This run uses the ASAP7 PDK with modified .lib files. The gates' delay, capacitance and power values were changed, so the results differ from those of the original ASAP7. The other PDK files (.lef, .gds, wire RC) are unchanged.

--- src/rtl/mem_arbiter.sv ---
// Two-port memory arbiter: instruction fetch (IF) and data (DM) share one memory port.
// Optional macro MEM_ARB_STARVE_EN enables the IF starvation guard; otherwise DM has strict priority.
module mem_arbiter #(
    parameter int AW       = 32,
    parameter int DW       = 32,
    parameter int MAX_WAIT = 4
) (
    input  logic          clk,
    input  logic          rst_n,
    input  logic          if_req,
    input  logic [AW-1:0] if_addr,
    output logic [DW-1:0] if_rdata,
    output logic          if_ready,
    input  logic          dm_req,
    input  logic          dm_we,
    input  logic [AW-1:0] dm_addr,
    input  logic [DW-1:0] dm_wdata,
    output logic [DW-1:0] dm_rdata,
    output logic          dm_ready,
    output logic          m_req,
    output logic          m_we,
    output logic [AW-1:0] m_addr,
    output logic [DW-1:0] m_wdata,
    input  logic [DW-1:0] m_rdata,
    input  logic          m_ack,
    output logic          stall_if,
    output logic          stall_dm
);

    localparam logic [1:0] IDLE   = 2'd0;
    localparam logic [1:0] GNT_IF = 2'd1;
    localparam logic [1:0] GNT_DM = 2'd2;

    logic [1:0] state;
    logic       armed;
    logic       guard;
    logic       grant_if;
    logic       grant_dm;

`ifdef MEM_ARB_STARVE_EN
    localparam logic [3:0] WAIT_LIM = 4'(MAX_WAIT);
    logic [3:0] wait_cnt;

    assign guard = if_req && (wait_cnt == WAIT_LIM);

    always_ff @(posedge clk or negedge rst_n) begin
        if (!rst_n) begin
            wait_cnt <= '0;
        end else if (state == IDLE) begin
            if (grant_if)
                wait_cnt <= '0;
            else if (grant_dm && if_req && wait_cnt != WAIT_LIM)
                wait_cnt <= wait_cnt + 4'd1;
        end
    end
`else
    assign guard = 1'b0;
`endif

    // armed holds off arbitration for the first edge after reset release
    assign grant_dm = armed && dm_req && !guard;
    assign grant_if = armed && if_req && (!dm_req || guard);

    assign stall_if = if_req & ~if_ready;
    assign stall_dm = dm_req & ~dm_ready;

    always_ff @(posedge clk or negedge rst_n) begin
        if (!rst_n) begin
            state    <= IDLE;
            armed    <= 1'b0;
            m_req    <= 1'b0;
            m_we     <= 1'b0;
            m_addr   <= '0;
            m_wdata  <= '0;
            if_ready <= 1'b0;
            dm_ready <= 1'b0;
            if_rdata <= '0;
            dm_rdata <= '0;
        end else begin
            armed    <= 1'b1;
            if_ready <= 1'b0;
            dm_ready <= 1'b0;
            case (state)
                IDLE: begin
                    if (grant_dm) begin
                        state   <= GNT_DM;
                        m_req   <= 1'b1;
                        m_we    <= dm_we;
                        m_addr  <= dm_addr;
                        m_wdata <= dm_wdata;
                    end else if (grant_if) begin
                        state  <= GNT_IF;
                        m_req  <= 1'b1;
                        m_we   <= 1'b0;
                        m_addr <= if_addr;
                    end
                end
                GNT_IF: begin
                    if (m_ack) begin
                        state    <= IDLE;
                        m_req    <= 1'b0;
                        if_ready <= 1'b1;
                        if_rdata <= m_rdata;
                    end
                end
                GNT_DM: begin
                    if (m_ack) begin
                        state    <= IDLE;
                        m_req    <= 1'b0;
                        dm_ready <= 1'b1;
                        if (!m_we)
                            dm_rdata <= m_rdata;
                    end
                end
                default: begin
                    state <= IDLE;
                    m_req <= 1'b0;
                end
            endcase
        end
    end

endmodule
--- config.mk ---
export PLATFORM = asap7
export DESIGN_NAME = mem_arbiter
export DESIGN_NICKNAME = d
export VERILOG_FILES = /design/src/rtl/mem_arbiter.sv
export SDC_FILE = /design/constraint.sdc
export NUM_CORES = 1
export LEC_CHECK = 0
export ABC_CLOCK_PERIOD_IN_PS = 275
export BC_NLDM_LIB_FILES = /design/modified/asap7sc7p5t_AO_RVT_FF_nldm_211120.lib /design/modified/asap7sc7p5t_INVBUF_RVT_FF_nldm_220122.lib /design/modified/asap7sc7p5t_OA_RVT_FF_nldm_211120.lib /design/modified/asap7sc7p5t_SIMPLE_RVT_FF_nldm_211120.lib /design/modified/asap7sc7p5t_SEQ_RVT_FF_nldm_220123.lib
export BUFFER_PORTS_ARGS = -buffer_cell BUFx2_ASAP7_75t_R
export CORE_ASPECT_RATIO = 1.2
export CORE_MARGIN = 0.75
export CORE_UTILIZATION = 40
export CORNER = BC
export DETAILED_ROUTE_END_ITERATION = 10
export PLACE_DENSITY = 0.68
export SLEW_MARGIN = 20
export SYNTH_ARGS = -nofsm -noshare
export SYNTH_HDL_FRONTEND = slang
export SYNTH_SLANG_ARGS = --single-unit
--- constraint.sdc ---
# times in ps, capacitances in fF
create_clock -name clk -period 275 [get_ports clk]
set_input_delay 41.25 -clock clk [delete_from_list [all_inputs] [get_ports clk]]
set_output_delay 41.25 -clock clk [all_outputs]
set_load 1 [all_outputs]
--- asap7_excerpts/config.mk ---
# Some lines of asap7/config.mk
# A value set with ?= is a default, which the design's own settings replace.
export DONT_USE_CELLS          = *x1p*_ASAP7* *xp*_ASAP7*
export DONT_USE_CELLS          += SDF* ICG*
export IO_PLACER_H             ?= M4
export IO_PLACER_V             ?= M5
export MIN_ROUTING_LAYER       ?= M2
export MIN_CLK_ROUTING_LAYER   ?= M4
export MAX_ROUTING_LAYER       ?= M7
--- asap7_excerpts/tech.lef ---
# Some lines of asap7/lef/asap7_tech_1x_201209.lef
LAYER M2
  TYPE ROUTING ;
  DIRECTION HORIZONTAL ;
  WIDTH 0.018 ;
  PITCH 0.045 0.036 ;
END M2
LAYER M3
  TYPE ROUTING ;
  DIRECTION VERTICAL ;
  PITCH 0.036 ;
  WIDTH 0.018 ;
END M3
LAYER M4
  TYPE ROUTING ;
  DIRECTION HORIZONTAL ;
  PITCH 0.048 ;
  WIDTH 0.024 ;
END M4
LAYER M5
  TYPE ROUTING ;
  DIRECTION VERTICAL ;
  PITCH 0.048 ;
  WIDTH 0.024 ;
END M5
LAYER M6
  TYPE ROUTING ;
  DIRECTION HORIZONTAL ;
  PITCH 0.064 ;
  WIDTH 0.032 ;
END M6
LAYER M7
  TYPE ROUTING ;
  DIRECTION VERTICAL ;
  PITCH 0.064 ;
  WIDTH 0.032 ;
  TYPE ROUTING ;
  DIRECTION VERTICAL ;
END M7
# Some lines of asap7/lef/asap7sc7p5t_28_R_1x_220121a.lef
SITE asap7sc7p5t
  CLASS CORE ;
  SIZE 0.054 BY 0.270 ;
END asap7sc7p5t
--- asap7_excerpts/setRC.tcl ---
# Some lines of asap7/setRC.tcl
# Resistance in kohm and capacitance in fF, per um of wire. Final timing uses extracted values instead.
set_layer_rc -layer M2 -resistance 4.62311E-02 -capacitance 1.84542E-01
set_layer_rc -layer M3 -resistance 3.63251E-02 -capacitance 1.53955E-01
set_layer_rc -layer M4 -resistance 2.03083E-02 -capacitance 1.89434E-01
set_layer_rc -layer M5 -resistance 1.93005E-02 -capacitance 1.71593E-01
set_layer_rc -layer M6 -resistance 1.18619E-02 -capacitance 1.76146E-01
set_layer_rc -layer M7 -resistance 1.25311E-02 -capacitance 1.47030E-01
set_wire_rc -signal -resistance 3.23151E-02 -capacitance 1.73323E-01
set_wire_rc -clock -resistance 5.13971E-02 -capacitance 1.44549E-01
--- asap7_excerpts/modified/cells.lib ---
/* Modified .lib (not the original ASAP7 values) */
/* Excerpt of the modified library that the flow read. It holds, for a selection of cell families,
   the type with the most instances after synthesis (run 1). Some cells of the worst setup path
   after layout (run 1) are included. Some of that path's arcs have their delay table, with only the
   index points near the path's slews and loads. Further tables are examples, with their first few
   index points only. All files have the units and conditions of the first. Other cells, attributes
   and tables are omitted. */
/* /design/modified/asap7sc7p5t_AO_RVT_FF_nldm_211120.lib (modified) */
library (asap7sc7p5t_AO_RVT_FF_nldm_211120) {
  delay_model : table_lookup;
  capacitive_load_unit (1,ff);
  leakage_power_unit : "1pW";
  time_unit : "1ps";
  voltage_unit : "1V";
  input_threshold_pct_fall : 50;
  input_threshold_pct_rise : 50;
  nom_voltage : 0.77;
  output_threshold_pct_fall : 50;
  output_threshold_pct_rise : 50;
  slew_lower_threshold_pct_fall : 10;
  slew_lower_threshold_pct_rise : 10;
  slew_upper_threshold_pct_fall : 90;
  slew_upper_threshold_pct_rise : 90;
  lu_table_template (delay_template_7x7_x1) {
    variable_1 : input_net_transition;
    variable_2 : total_output_net_capacitance;
  }
  power_lut_template (power_template_7x7_x1) {
    variable_1 : input_transition_time;
    variable_2 : total_output_net_capacitance;
  }
  cell (AO21x1_ASAP7_75t_R) {
    area : 0.08748;
    leakage_power () {
      value : 50.8494;
    }
    pin (Y) {
      direction : output;
      function : "(A1 * A2) + (B)";
      max_capacitance : 46.08;
      timing () {
        related_pin : "A2";
        timing_sense : positive_unate;
        timing_type : combinational;
        cell_fall (delay_template_7x7_x1) {
          index_1 ("40, 80, 160");
          index_2 ("0.72, 1.44");
          values ( \
            "25.6161, 28.3452", \
            "32.0733, 34.9293", \
            "41.3539, 44.4959" \
          );
        }
      }
      internal_power () {
        related_pin : "B";
        when : "(!A1 * !A2)";
        rise_power (power_template_7x7_x1) {
          index_1 ("5, 10, 20");
          index_2 ("0.72, 1.44, 2.88");
          values ( \
            "0.14823, 0.155203, 0.161251", \
            "0.141113, 0.146851, 0.15311", \
            "0.136945, 0.142147, 0.148757" \
          );
        }
      }
    }
    pin (A1) {
      direction : input;
      capacitance : 0.700609;
      rise_capacitance : 0.700609;
      fall_capacitance : 0.691105;
    }
    pin (A2) {
      direction : input;
      capacitance : 0.716615;
      rise_capacitance : 0.716615;
      fall_capacitance : 0.716421;
    }
    pin (B) {
      direction : input;
      capacitance : 0.716943;
      rise_capacitance : 0.708304;
      fall_capacitance : 0.716943;
    }
  }
}
/* /design/modified/asap7sc7p5t_INVBUF_RVT_FF_nldm_220122.lib (modified) */
library (asap7sc7p5t_INVBUF_RVT_FF_nldm_211120) {
  lu_table_template (delay_template_7x7_x1) {
    variable_1 : input_net_transition;
    variable_2 : total_output_net_capacitance;
  }
  cell (BUFx2_ASAP7_75t_R) {
    area : 0.0729;
    leakage_power () {
      value : 40.0102;
    }
    pin (Y) {
      direction : output;
      function : "A";
      max_capacitance : 92.16;
    }
    pin (A) {
      direction : input;
      capacitance : 0.577042;
      rise_capacitance : 0.577042;
      fall_capacitance : 0.576706;
    }
  }
  cell (BUFx3_ASAP7_75t_R) {
    area : 0.08748;
    pin (Y) {
      direction : output;
      function : "A";
      max_capacitance : 92.16;
      timing () {
        related_pin : "A";
        timing_sense : positive_unate;
        timing_type : combinational;
        cell_rise (delay_template_7x7_x1) {
          index_1 ("20, 40, 80");
          index_2 ("11.52, 23.04, 46.08");
          values ( \
            "24.3756, 34.1486, 53.5335", \
            "27.9461, 37.6758, 57.0711", \
            "32.5334, 42.3215, 61.7213" \
          );
        }
        cell_fall (delay_template_7x7_x1) {
          index_1 ("5, 10, 20");
          index_2 ("11.52, 23.04, 46.08");
          values ( \
            "20.2348, 28.8572, 45.8592", \
            "21.7645, 30.3999, 47.4096", \
            "24.708, 33.3364, 50.3281" \
          );
        }
      }
    }
    pin (A) {
      direction : input;
      capacitance : 0.693513;
      rise_capacitance : 0.693366;
      fall_capacitance : 0.693513;
    }
  }
  cell (INVx1_ASAP7_75t_R) {
    area : 0.04374;
    leakage_power () {
      value : 24.136;
    }
    pin (Y) {
      direction : output;
      function : "!A";
      max_capacitance : 46.08;
      timing () {
        related_pin : "A";
        timing_sense : negative_unate;
        timing_type : combinational;
        cell_fall (delay_template_7x7_x1) {
          index_1 ("20, 40, 80");
          index_2 ("1.44, 2.88, 5.76");
          values ( \
            "12.2938, 17.3743, 25.7115", \
            "15.7502, 22.6201, 32.9724", \
            "19.9952, 29.0654, 43.1085" \
          );
        }
      }
    }
    pin (A) {
      direction : input;
      capacitance : 0.758925;
      rise_capacitance : 0.758883;
      fall_capacitance : 0.758925;
    }
  }
}
/* /design/modified/asap7sc7p5t_OA_RVT_FF_nldm_211120.lib (modified) */
library (asap7sc7p5t_OA_RVT_FF_nldm_211120) {
  lu_table_template (delay_template_7x7_x1) {
    variable_1 : input_net_transition;
    variable_2 : total_output_net_capacitance;
  }
  power_lut_template (power_template_7x7_x1) {
    variable_1 : input_transition_time;
    variable_2 : total_output_net_capacitance;
  }
  cell (OA31x2_ASAP7_75t_R) {
    area : 0.2187;
    leakage_power () {
      value : 90.4768;
    }
    pin (Y) {
      direction : output;
      function : "(A1 * B1) + (A2 * B1) + (A3 * B1)";
      max_capacitance : 92.16;
      timing () {
        related_pin : "A1";
        timing_sense : positive_unate;
        timing_type : combinational;
        cell_rise (delay_template_7x7_x1) {
          index_1 ("5, 10");
          index_2 ("1.44, 2.88, 5.76");
          values ( \
            "27.1559, 30.7561, 36.7805", \
            "28.8644, 32.4774, 38.4917" \
          );
        }
      }
      internal_power () {
        related_pin : "B1";
        when : "(!A1 * !A2 * A3)";
        rise_power (power_template_7x7_x1) {
          index_1 ("5, 10, 20");
          index_2 ("1.44, 2.88, 5.76");
          values ( \
            "0.149257, 0.153954, 0.160862", \
            "0.146804, 0.151421, 0.158344", \
            "0.144725, 0.148006, 0.155703" \
          );
        }
      }
    }
    pin (A1) {
      direction : input;
      capacitance : 1.22107;
      rise_capacitance : 1.19841;
      fall_capacitance : 1.22107;
    }
    pin (A2) {
      direction : input;
      capacitance : 1.22646;
      rise_capacitance : 1.20657;
      fall_capacitance : 1.22646;
    }
    pin (A3) {
      direction : input;
      capacitance : 1.44836;
      rise_capacitance : 1.44836;
      fall_capacitance : 1.44637;
    }
    pin (B1) {
      direction : input;
      capacitance : 0.695205;
      rise_capacitance : 0.695205;
      fall_capacitance : 0.6858;
    }
  }
}
/* /design/modified/asap7sc7p5t_SIMPLE_RVT_FF_nldm_211120.lib (modified) */
library (asap7sc7p5t_SIMPLE_RVT_FF_nldm_250407) {
  lu_table_template (delay_template_7x7) {
    variable_1 : input_net_transition;
    variable_2 : total_output_net_capacitance;
  }
  cell (AND4x1_ASAP7_75t_R) {
    area : 0.10206;
    cell_leakage_power : 48.0707;
    leakage_power () {
      value : 48.0707;
    }
    pin (Y) {
      direction : output;
      function : "(A * B * C * D)";
      max_capacitance : 46.08;
      timing () {
        related_pin : "A";
        timing_sense : positive_unate;
        timing_type : combinational;
        cell_rise (delay_template_7x7) {
          index_1 ("5, 10, 20");
          index_2 ("0.72, 1.44");
          values ( \
            "20.9377, 24.1116", \
            "22.2111, 25.3835", \
            "25.0614, 28.2194" \
          );
        }
      }
    }
    pin (A) {
      direction : input;
      capacitance : 0.743077;
      rise_capacitance : 0.741718;
      fall_capacitance : 0.743077;
    }
    pin (B) {
      direction : input;
      capacitance : 0.693661;
      rise_capacitance : 0.693661;
      fall_capacitance : 0.681747;
    }
    pin (C) {
      direction : input;
      capacitance : 0.691685;
      rise_capacitance : 0.691685;
      fall_capacitance : 0.678714;
    }
    pin (D) {
      direction : input;
      capacitance : 0.711963;
      rise_capacitance : 0.711963;
      fall_capacitance : 0.698168;
    }
  }
  cell (MAJx2_ASAP7_75t_R) {
    area : 0.13122;
    cell_leakage_power : 99.2873;
    leakage_power () {
      value : 99.2873;
    }
    pin (Y) {
      direction : output;
      function : "(A * B) + (A * C) + (B * C)";
      max_capacitance : 92.16;
      timing () {
        related_pin : "A";
        timing_sense : positive_unate;
        timing_type : combinational;
        cell_rise (delay_template_7x7) {
          index_1 ("5, 10, 20");
          index_2 ("1.44, 2.88, 5.76");
          values ( \
            "16.5783, 19.1432, 23.531", \
            "18.0192, 20.5801, 24.9572", \
            "20.8694, 23.4227, 27.7896" \
          );
        }
      }
    }
    pin (A) {
      direction : input;
      capacitance : 0.752501;
      rise_capacitance : 0.752501;
      fall_capacitance : 0.752153;
    }
    pin (B) {
      direction : input;
      capacitance : 1.4258;
      rise_capacitance : 1.4132;
      fall_capacitance : 1.4258;
    }
    pin (C) {
      direction : input;
      capacitance : 1.22785;
      rise_capacitance : 1.22494;
      fall_capacitance : 1.22785;
    }
  }
  cell (NAND2x2_ASAP7_75t_R) {
    area : 0.1458;
    cell_leakage_power : 80.3259;
    leakage_power () {
      value : 80.3259;
    }
    pin (Y) {
      direction : output;
      function : "(!A) + (!B)";
      max_capacitance : 92.16;
      timing () {
        related_pin : "A";
        timing_sense : negative_unate;
        timing_type : combinational;
        cell_rise (delay_template_7x7) {
          index_1 ("5, 10, 20");
          index_2 ("1.44, 2.88, 5.76");
          values ( \
            "10.321, 13.0246, 18.2726", \
            "12.5272, 15.2472, 20.5287", \
            "16.3818, 19.6376, 25.1476" \
          );
        }
      }
    }
    pin (A) {
      direction : input;
      capacitance : 2.20404;
      rise_capacitance : 2.20404;
      fall_capacitance : 2.138;
    }
    pin (B) {
      direction : input;
      capacitance : 2.33285;
      rise_capacitance : 2.32885;
      fall_capacitance : 2.33285;
    }
  }
  cell (OR4x1_ASAP7_75t_R) {
    area : 0.10206;
    cell_leakage_power : 47.1202;
    leakage_power () {
      value : 47.1202;
    }
    pin (Y) {
      direction : output;
      function : "(A) + (B) + (C) + (D)";
      max_capacitance : 46.08;
      timing () {
        related_pin : "A";
        timing_sense : positive_unate;
        timing_type : combinational;
        cell_fall (delay_template_7x7) {
          index_1 ("10, 20, 40");
          index_2 ("0.72, 1.44");
          values ( \
            "33.4412, 37.673", \
            "37.4171, 41.6283", \
            "44.5869, 48.9466" \
          );
        }
      }
    }
    pin (A) {
      direction : input;
      capacitance : 0.571529;
      rise_capacitance : 0.571529;
      fall_capacitance : 0.570181;
    }
    pin (B) {
      direction : input;
      capacitance : 0.533871;
      rise_capacitance : 0.523865;
      fall_capacitance : 0.533871;
    }
    pin (C) {
      direction : input;
      capacitance : 0.532731;
      rise_capacitance : 0.521709;
      fall_capacitance : 0.532731;
    }
    pin (D) {
      direction : input;
      capacitance : 0.548485;
      rise_capacitance : 0.536503;
      fall_capacitance : 0.548485;
    }
  }
  cell (TIEHIx1_ASAP7_75t_R) {
    area : 0.04374;
    cell_leakage_power : 0.492962;
    leakage_power () {
      value : 0.492962;
    }
    pin (H) {
      direction : output;
      function : "1";
    }
  }
}
/* /design/modified/asap7sc7p5t_SEQ_RVT_FF_nldm_220123.lib (modified) */
library (asap7sc7p5t_SEQ_RVT_FF_nldm_220123) {
  lu_table_template (delay_template_7x7) {
    variable_1 : input_net_transition;
    variable_2 : total_output_net_capacitance;
  }
  power_lut_template (passive_power_template_7x1) {
    variable_1 : input_transition_time;
  }
  cell (DFFASRHQNx1_ASAP7_75t_R) {
    area : 0.37908;
    leakage_power () {
      value : 80.0818;
    }
    pin (QN) {
      direction : output;
      function : "IQN";
      max_capacitance : 46.08;
      timing () {
        related_pin : "CLK";
        timing_sense : non_unate;
        timing_type : rising_edge;
        cell_rise (delay_template_7x7) {
          index_1 ("10, 20");
          index_2 ("1.44, 2.88, 5.76");
          values ( \
            "64.6815, 73.6634, 88.5645", \
            "68.8522, 77.8333, 92.739" \
          );
        }
      }
    }
    pin (CLK) {
      direction : input;
      capacitance : 0.553467;
      rise_capacitance : 0.553467;
      fall_capacitance : 0.553254;
      internal_power () {
        when : "(!D * !RESETN * !SETN * !QN)";
        rise_power (passive_power_template_7x1) {
          index_1 ("5, 10");
          values ( \
            "0.21408, 0.210982" \
          );
        }
      }
    }
    pin (D) {
      direction : input;
      capacitance : 0.685772;
      rise_capacitance : 0.685772;
      fall_capacitance : 0.682562;
    }
    pin (RESETN) {
      direction : input;
      capacitance : 0.8832;
      rise_capacitance : 0.8832;
      fall_capacitance : 0.880333;
    }
    pin (SETN) {
      direction : input;
      capacitance : 1.28091;
      rise_capacitance : 1.27832;
      fall_capacitance : 1.28091;
    }
    ff (IQN,IQNN) {
      clear : "!SETN";
      clocked_on : "CLK";
      next_state : "!D";
      preset : "!RESETN";
    }
  }
}
# results with the modified .lib
Use of the excerpt's cells after synthesis (run 1) --
Cells by type:
- INVx1 | count 139, area of all instances 6.080 µm²
- DFFASRHQNx1 | count 135, area of all instances 51.176 µm²
- AO21x1 | count 127, area of all instances 11.110 µm²
- AND4x1 | count 65, area of all instances 6.634 µm²
- BUFx2 | count 63, area of all instances 4.593 µm²
- OA31x2 | count 32, area of all instances 6.998 µm²
- OR4x1 | count 2, area of all instances 0.204 µm²
- NAND2x2 | count 1, area of all instances 0.146 µm²
- MAJx2 | count 1, area of all instances 0.131 µm²
- BUFx3 | count 1, area of all instances 0.087 µm²
- TIEHIx1 | count 1, area of all instances 0.044 µm²
- other types (13) | count 114, area of all instances 11.751 µm²
- total | count 681, area of all instances 98.954 µm²

Slew, load and delay along the final worst setup path (run 1) --
With extracted wires. A load is pins plus wire; the timer also models wire resistance, so a delay can differ from the table's value at that load.
Start of the path: kind reg-to-reg, launch clock arrival 58.4 ps
Arcs:
- DFFASRHQNx1 | pins CLK to QN, edge in and out rise to rise, input wire delay 0.0 ps, input slew 11.6 ps, load 1.61 fF, arc delay 66.3 ps
- BUFx3 | pins A to Y, edge in and out rise to rise, input wire delay 0.2 ps, input slew 30.0 ps, load 34.14 fF, arc delay 38.3 ps
- INVx1 | pins A to Y, edge in and out rise to fall, input wire delay 0.6 ps, input slew 75.9 ps, load 2.88 fF, arc delay 28.3 ps
- OR4x1 | pins A to Y, edge in and out fall to fall, input wire delay 0.1 ps, input slew 36.8 ps, load 0.81 fF, arc delay 44.0 ps
- BUFx3 | pins A to Y, edge in and out fall to fall, input wire delay 0.1 ps, input slew 15.8 ps, load 29.83 fF, arc delay 27.8 ps
- AO21x1 | pins A2 to Y, edge in and out fall to fall, input wire delay 16.3 ps, input slew 73.7 ps, load 0.92 fF, arc delay 31.8 ps
End of the path: arrival 312.4 ps, data required time 324.4 ps, setup slack 12.1 ps

# results with the modified .lib
==> run metrics, run 1 <==
M3 Use GR=0.213; Die ar.=297 um^2; first-pass GRT wire length=3.85 mm; Final Power=2.69 mW; Antenna diodes=0; slowest stage delay, CP=66 ps; DP Cell Count=1162; Final setup viols=0; WL per Instance=2.06 um; Mapped Area=99.0 um^2; CP max FO=37; Core Region=243 um^2; Final ANT Viol Nets=0; CP Launch Point=state[1]$_DFFE_PN0P_; clock latency at the later pin of the worst-skew pair=59 ps; Die Y-Extent=18.7 um; Min-Delay Path Class=input pin to flop; worst slew pin tran=153 ps; total global-route track usage=0.104; Root Buffer=BUFx4; Worst setup EP type=flop; R2R Setup Slk=12 ps; input/output buffers=267; post-route design area=132 um^2; PD cells=20300 nW/um^2; DRT iter0 DRCs=152; Max transition margin=0.522; setup_tns=0 ps; RR Startpoint=state[1]$_DFFE_PN0P_; DRC viols=0; vias in the first global route=7650; Vias=8178; r2r worst-path depth=5; CTS tree=done; Netlist cell types=24; Via-to-Cell Ratio=6.64; CTS H-Tree Depth=4; Most Used Layer, Global Route=M3; Setup CP Type=flop to flop; drt total wl=2.54 mm; FMAX=3800 MHz; Tmin final=263 ps; First-pass DRT Iterations=4; Avg Cell Area, Syn=0.145 um^2; layout cell share with drive strength beyond 1=0.390; final net count=1226; Filler cells=1343; Final Max Tran Viols=0; RSZ-0062 raised after global routing=false; CP Launch Type=flop; global route overflow=0; status=finished clean; post-placement setup slack=11.0 ps; Yosys Warn Count=1; Lkg Pwr=31.7 nW; Synth Register Bits=135; pin count of the biggest net entering global routing=68; WP data required=324 ps; Worst Skew=3.47 ps; sum of buffers and inverters on the critical path=3; Crit. path cell count=5; Crit path top cell by count=BUFx3; crit path to=m_wdata[13]$_DFFE_PN0P_; CP top delay family=buffers and inverters; crit path DAT=312 ps; total CTS buffers=17; WHS=1.73 ps; M2 Track Usage GR=0.204; Starting Density=0.407; area grow syn2layout=33.8%; final worst path period share=0.956; final setup margin=12.1 ps; slowest stage cell, crit path=DFFASRHQNx1; Finished Core Util=0.544; Hold Fails Final Rpt=0; post-route insts no fill=1231; maximum capacitance violations=0; M4 usage=0.0486; global placer's final weighted congestion=0.572; commonest non-fill, non-tap cell in the layout=BUFx2; Longest Clk Path Bufs=2; commonest cells after routing, fill and taps aside=BUFx2, INVx1, TIEHIx1; Cells after Synth=681; number of I/O pins=268; row cnt=63; Reg clk slew, reported paths=12 ps; Reg2Reg Capture Point=m_wdata[13]$_DFFE_PN0P_; Peak VDD IR=0.00728 V; cells along the critical path=BUFx3, INVx1, OR4x1, BUFx3, AO21x1; die width=15.9 um; Post-DP HPWL=1.78 mm; TritonCTS sink count=135; dpl cell area=125 um^2; Seq/Total Area, Yosys=0.517
kinds of logic after synthesis:
kind of cell               after synthesis  share of synthesized area
buffers and inverters                  209                      0.116
AOI/OAI and AO/OA                      196                      0.222
DFF                                    135                      0.517
adders and majority gates                1                    0.00133
other                                    1                   0.000442
and+or+nand+nor                        139                      0.143
cell usage after synthesis, drive strengths merged:
cell       number  area (um^2)
OR3             2        0.175
AND2            3        0.262
OR4             2        0.204
AO33            1        0.146
NAND2           2        0.233
OA21           32         3.27
AOI21           2        0.233
TIEHI           1       0.0437
MAJ             1        0.131
OA31           32         7.00
AND4           65         6.63
BUF            69         5.35
INV           140         6.14
AND5           32         3.73
OAI21           1        0.117
OA211           1        0.117
AND3           33         2.89
DFFASRHQN     135         51.2
AO21          127         11.1
sequential cells by signal, indices dropped and copies added, names as in the netlist:
register	count
armed	1
dm_rdata	32
m_req	1
m_we	1
if_ready	1
dm_ready	1
if_rdata	32
state	2
m_addr	32
m_wdata	32
what timing repair did:
action                                 in CTS  in global routing
resized for setup                           0                  0
hold buffers                               23                 14
setup buffers                               0                  0
endpoints found under the hold margin      60                 14
routing by layer:
metal | up-vias | routed length [um] | part of all wire
M7 | - | 0 | 0
M5 | 0 | 166 | 0.065
M4 | 190 | 302 | 0.12
M1 | 3028 | - | -
M6 | 0 | 0 | 0
M3 | 635 | 1260 | 0.50
M2 | 4325 | 809 | 0.32
area by class of cell:
cell class,count,area [um^2],share of cell area
Clock buffer,20,3.67,0.0278
Clock inverter,12,0.933,0.00705
Inverter,140,6.17,0.0466
Multi-Input combinational cell,336,36.2,0.274
Sequential cell,135,51.2,0.387
Tap cell,126,3.67,0.0278
Tie cell,136,5.95,0.0449
Timing Repair Buffer,326,24.6,0.186
worst min-delay path: cells and delay by family:
family                 cells  cell delay [ps]
AOI/OAI and AO/OA          1               15
and+or+nand+nor            1               14
buffers and inverters      1               11
how the worst min path moves through the flow:
stage,start,end,slack [ps],cells after the start
after floorplan,rst_n,armed$_DFF_PN0_,15,0
after global placement,rst_n,m_addr[10]$_DFFE_PN0P_,44,1
after detailed placement,rst_n,m_addr[10]$_DFFE_PN0P_,43,1
after CTS,dm_wdata[29],m_wdata[29]$_DFFE_PN0P_,0.01,3
after global routing,m_rdata[16],if_rdata[16]$_DFFE_PN0P_,0.04,3
final,m_rdata[10],if_rdata[10]$_DFFE_PN0P_,2,3
report_power, final:
| part | leakage (nW) | switching (mW) | internal [mW] | total (mW) |
|---|---|---|---|---|
| logic | 23.1 | 0.620 | 0.582 | 1.20 |
| registers | 6.56 | 0.0969 | 0.699 | 0.796 |
| clock network | 2.06 | 0.337 | 0.355 | 0.692 |
| total | 31.7 | 1.05 | 1.64 | 2.69 |
Note: power is estimated with default switching activity, not from simulation.
==> inputs of run 2 (changes only) <==
Settings changed: CORE_MARGIN 0.75 to default, PLACE_DENSITY 0.68 to 0.67.
# results with the modified .lib
==> run 2 against run 1 <==
Via count is 0.24% higher. Worst setup slack gained 15 ps. Power about the same. Register-to-register slack improved by 15 ps. Non-clock buffer count down 9. Clock-buffer cell count stayed put. Sequential share of layout area up 0.15 points. Fmax increased by 5.9%. Sequential cell count unchanged. Largest cell class unchanged.
==> run metrics, run 2 (same netlist as run 1, synthesis figures left out) <==
Worst Skew=3.95 ps; Core Region=243 um^2; Filler cells=1351; CP max FO=34; DRT iter0 DRCs=147; final worst path period share=0.903; global placer's final weighted congestion=0.567; hold-fix buffers at CTS=24; Clk pwr share=0.256; Setup Buffers After CTS=0; WP data required=312 ps; total CTS buffers=17; WL per Instance=2.15 um; Max transition margin=0.517; global route overflow=0; DP Cell Count=1163; WHS=2.08 ps; clock latency at the later pin of the worst-skew pair=60 ps; cells along the critical path=INVx3, NAND2x2, BUFx6f, OA31x2; CTS H-Tree Depth=4; Tmin final=248 ps; CP top delay family=flip-flops; commonest cells after routing, fill and taps aside=BUFx2, INVx1, TIEHIx1; Setup CP Type=flop to flop; input/output buffers=267; Psw=1.06 mW; Longest Clk Path Bufs=2; routed length on M4=309 um; vias in the first global route=7859; first-pass GRT wire length=4.03 mm; final net count=1217; Peak VDD IR=0.00753 V; Worst setup EP type=flop; sum of buffers and inverters on the critical path=2; area grow syn2layout=33.3%; maximum capacitance violations=0; CP Launch Type=flop; RSZ-0062 raised after global routing=false; Final ANT Viol Nets=0; post-route M2 wirelength=862 um; status=finished clean; Starting Density=0.407; DRC viols=0; Min-Delay Path Class=input pin to flop; Die ar.=315 um^2; crit path DAT=285 ps; Final Max Tran Viols=0; register share of total power=0.295; Logic pwr share=0.448; Final Power=2.69 mW; Post-DP HPWL=1.89 mm; PD cells=20400 nW/um^2; Vias=8198; Final setup viols=0; slowest stage cell, crit path=DFFASRHQNx1; pin count of the biggest net entering global routing=67; setup_tns=0 ps; DR top layer=M5; Reg clk slew, reported paths=12 ps; M3 wire len=1.27 mm; Hold Fails Final Rpt=0; post-cts sizing count=0; First-pass DRT Iterations=4; post-route insts no fill=1222; TritonCTS sink count=135; drt total wl=2.63 mm; sw frac=0.392; die width=16.4 um; Die Y-Extent=19.2 um; commonest non-fill, non-tap cell in the layout=BUFx2; internal power=1.64 mW; row cnt=63; Antenna diodes=0; layout cell share with drive strength beyond 1=0.385; worst slew pin tran=154 ps; CTS tree=done; Via-to-Cell Ratio=6.71; Lkg Pwr=31.6 nW; slowest stage delay, CP=75 ps; Finished Core Util=0.542; number of I/O pins=268; total global-route track usage=0.102; Root Buffer=BUFx4; FMAX=4030 MHz
run 2: cell types whose count changed in the layout (fill, tap and decap cells not counted):
cell    delta
BUFx6f     +2
BUFx3      -1
INVx4      -1
INVx2      -1
INVx3      +2
BUFx2     -10
run 2: area by class of cell:
type	instances	area, um^2	share of cell area
Multi-Input combinational cell	336	36.2	0.275
Timing Repair Buffer	317	24.0	0.182
Sequential cell	135	51.2	0.388
Tap cell	126	3.67	0.0279
Clock inverter	12	0.933	0.00708
Clock buffer	20	3.67	0.0279
Inverter	140	6.17	0.0468
Tie cell	136	5.95	0.0451
run 2: power groups by stage:
stage	Sequential, mW	Clock, mW	Combinational, mW
after floorplan	0.796	0	0.766
after global placement	0.802	0	1.20
final	0.795	0.689	1.21
after global routing	0.808	0.719	1.27
after CTS	0.797	0.696	1.21
after detailed placement	0.806	0	1.20
run 2: final timing paths:
path / from / endpoint / slack (ps) / cells past startpoint
max: armed$_DFF_PN0_ / m_addr[5]$_DFFE_PN0P_ / 27 / 4
min: dm_we / m_we$_DFFE_PN0P_ / 2 / 3
max reg2reg: armed$_DFF_PN0_ / m_addr[5]$_DFFE_PN0P_ / 27 / 4
min reg2reg: m_req$_DFFE_PN0P_ / m_req$_DFFE_PN0P_ / 61 / 1
max in group asynchronous: rst_n / m_addr[26]$_DFFE_PN0P_ / 198 / 5
min in group asynchronous: rst_n / if_rdata[24]$_DFFE_PN0P_ / 7 / 4
run 2: worst min-delay path: stages:
cell and delay, ps:
BUFx2 10, AND4x1 12, AO21x1 16
run 2: through the flow:
step	area, um^2	setup WS, ps
3_5_place_dp	125	28.7
6_report	132	26.8
4_1_cts	132	25.4
2_1_floorplan	105	37.1
5_1_grt	132	18.5
3_3_place_gp	125	25.5
run 2: routing by layer:
metal	up-vias	track usage
M7	-	0
M6	0	0
M5	0	0.0454
M4	169	0.0490
M3	594	0.205
M2	4425	0.204
M1	3010	-
==> inputs of run 3 (changes only) <==
Settings changed: ABC_CLOCK_PERIOD_IN_PS 275 to 310, CORE_UTILIZATION 40 to 25, PLACE_DENSITY 0.67 to default.
Clock period 275 ps to 310 ps, I/O delays scaled along.
# results with the modified .lib
==> run 3 against run 2 <==
Power shrank 2.9%. Sequential cell count is the same. Cell area grew 1.1%. Worst hold slack gained 4.1 ps. Die area grew 52%. Cell count grew 0.65%. Utilization shrank 20 points. Fmax shrank 15%. Register-to-register slack lost 9 ps. Sequential share of layout area shrank 0.42 points. Clock skew grew 0.72 ps. Critical path depth grew 1. Critical endpoint is now m_wdata[1]$_DFFE_PN0P_.
==> run metrics, run 3 (same netlist as run 1, synthesis figures left out) <==
status=finished clean; Longest Clk Path Bufs=2; dpl cell area=126 um^2; drt total wl=2.83 mm; RSZ-0062 raised after global routing=false; Die Y-Extent=23.8 um; setup_tns=0 ps; Worst setup EP type=flop; WP data required=355 ps; Core Region=391 um^2; Die ar.=480 um^2; routed length on M4=309 um; CP max FO=36; CP Launch Type=flop; input/output buffers=267; Sequential Area=51.2 um^2; Filler cells=1900; post-route design area=133 um^2; final worst path period share=0.941; post-placement setup slack=9.13 ps; Vias=8054; M3 wire len=1.31 mm; R2R Setup Slk=18 ps; DRC viols=0; Reg2Reg Capture Point=m_wdata[1]$_DFFE_PN0P_; first-pass GRT wire length=4.19 mm; r2r worst-path depth=5; RR Startpoint=state[0]$_DFFE_PN0P_; worst slew pin tran=226 ps; global route overflow=0; Lkg Pwr=32.0 nW; area of the multi-input gates=36.3 um^2; Setup Buffers After CTS=0; Final ANT Viol Nets=0; FMAX=3430 MHz; DRT iter0 DRCs=143; commonest cells after routing, fill and taps aside=BUFx2, INVx1, TIEHIx1; PD cells=19600 nW/um^2; Hold Startpoint=dm_wdata[31]; Final setup viols=0; Setup CP Type=flop to flop; commonest non-fill, non-tap cell in the layout=BUFx2; die width=20.2 um; final setup margin=18.2 ps; Final Max Tran Viols=0; post-route M2 wirelength=1.02 mm; Tmin final=292 ps; Post-DP HPWL=2.05 mm; First-pass DRT Iterations=4; crit path DAT=337 ps; Finished Core Util=0.341; Hold Crit Endpoint=m_wdata[31]$_DFFE_PN0P_; Hold Fails Final Rpt=0; Via-to-Cell Ratio=6.55; final net count=1191; clock latency at the later pin of the worst-skew pair=56 ps; area grow syn2layout=34.7%; Min-Delay Path Class=input pin to flop; global placer's final weighted congestion=0.552; CTS H-Tree Depth=4; pin count of the biggest net entering global routing=99; total global-route track usage=0.0707; Reg clk slew, reported paths=11 ps; maximum capacitance violations=0; WHS=6.20 ps; Peak VDD IR=0.00726 V; layout cell share with drive strength beyond 1=0.371; Antenna diodes=0; number of I/O pins=268; WL per Instance=2.30 um; worst hold path cell count=3; vias in the first global route=7546; Root Buffer=BUFx8; Worst Skew=4.66 ps; CTS tree=done; Max transition margin=0.295; row cnt=80; total CTS buffers=17; TritonCTS sink count=135; Starting Density=0.253
## run 3: through the flow
stage               instances  total power, mW
floorplan                 816             1.39
global placement         1196             1.78
detailed placement       1196             1.79
CTS                      1229             2.64
global route             1230             2.72
finish                   1230             2.61
## run 3: worst max-delay path, cell delays in order (launching register included)
cell and delay (ps):
DFFASRHQNx1 65, BUFx3 33, INVx3 35, OR4x2 70, BUFx3 32, AO21x1 29
## run 3: routing by layer
layer,GRT usage,part of all wire
M7,0,0
M6,0,0
M5,0.0335,0.065
M4,0.0323,0.11
M3,0.139,0.46
M2,0.145,0.36
## run 3: worst max-delay path by stage
stage / endpoint / slack [ps] / from / cells after the start
2_1_floorplan: m_addr[23]$_DFFE_PN0P_ / 72 / state[1]$_DFFE_PN0P_ / 6
3_3_place_gp: m_wdata[10]$_DFFE_PN0P_ / 15 / state[0]$_DFFE_PN0P_ / 5
3_5_place_dp: m_wdata[16]$_DFFE_PN0P_ / 9 / state[0]$_DFFE_PN0P_ / 5
4_1_cts: m_wdata[1]$_DFFE_PN0P_ / 9 / state[0]$_DFFE_PN0P_ / 5
5_1_grt: m_wdata[21]$_DFFE_PN0P_ / 13 / state[0]$_DFFE_PN0P_ / 5
6_report: m_wdata[1]$_DFFE_PN0P_ / 18 / state[0]$_DFFE_PN0P_ / 5
## run 3: timing repair
| action | in CTS | in global routing |
|---|---|---|
| endpoints found under the setup margin | 0 | 19 |
| resized for setup | 0 | 2 |
| hold buffers | 1 | 1 |
| hold endpoints to repair | 35 | 7 |
## run 3: report_power, final
group          internal (mW)  total [mW]  switching, mW
sequential             0.621       0.706         0.0846
combinational          0.510        1.06          0.552
clock                  0.486       0.846          0.360
total                   1.62        2.61          0.996
## run 3: area by class of cell
cell class | count | share of cell area
Clock buffer | 19 | 0.0412
Clock inverter | 13 | 0.0133
Inverter | 140 | 0.0464
Multi-Input combinational cell | 336 | 0.272
Sequential cell | 135 | 0.384
Tap cell | 160 | 0.0350
Tie cell | 136 | 0.0446
Timing Repair Buffer | 291 | 0.163
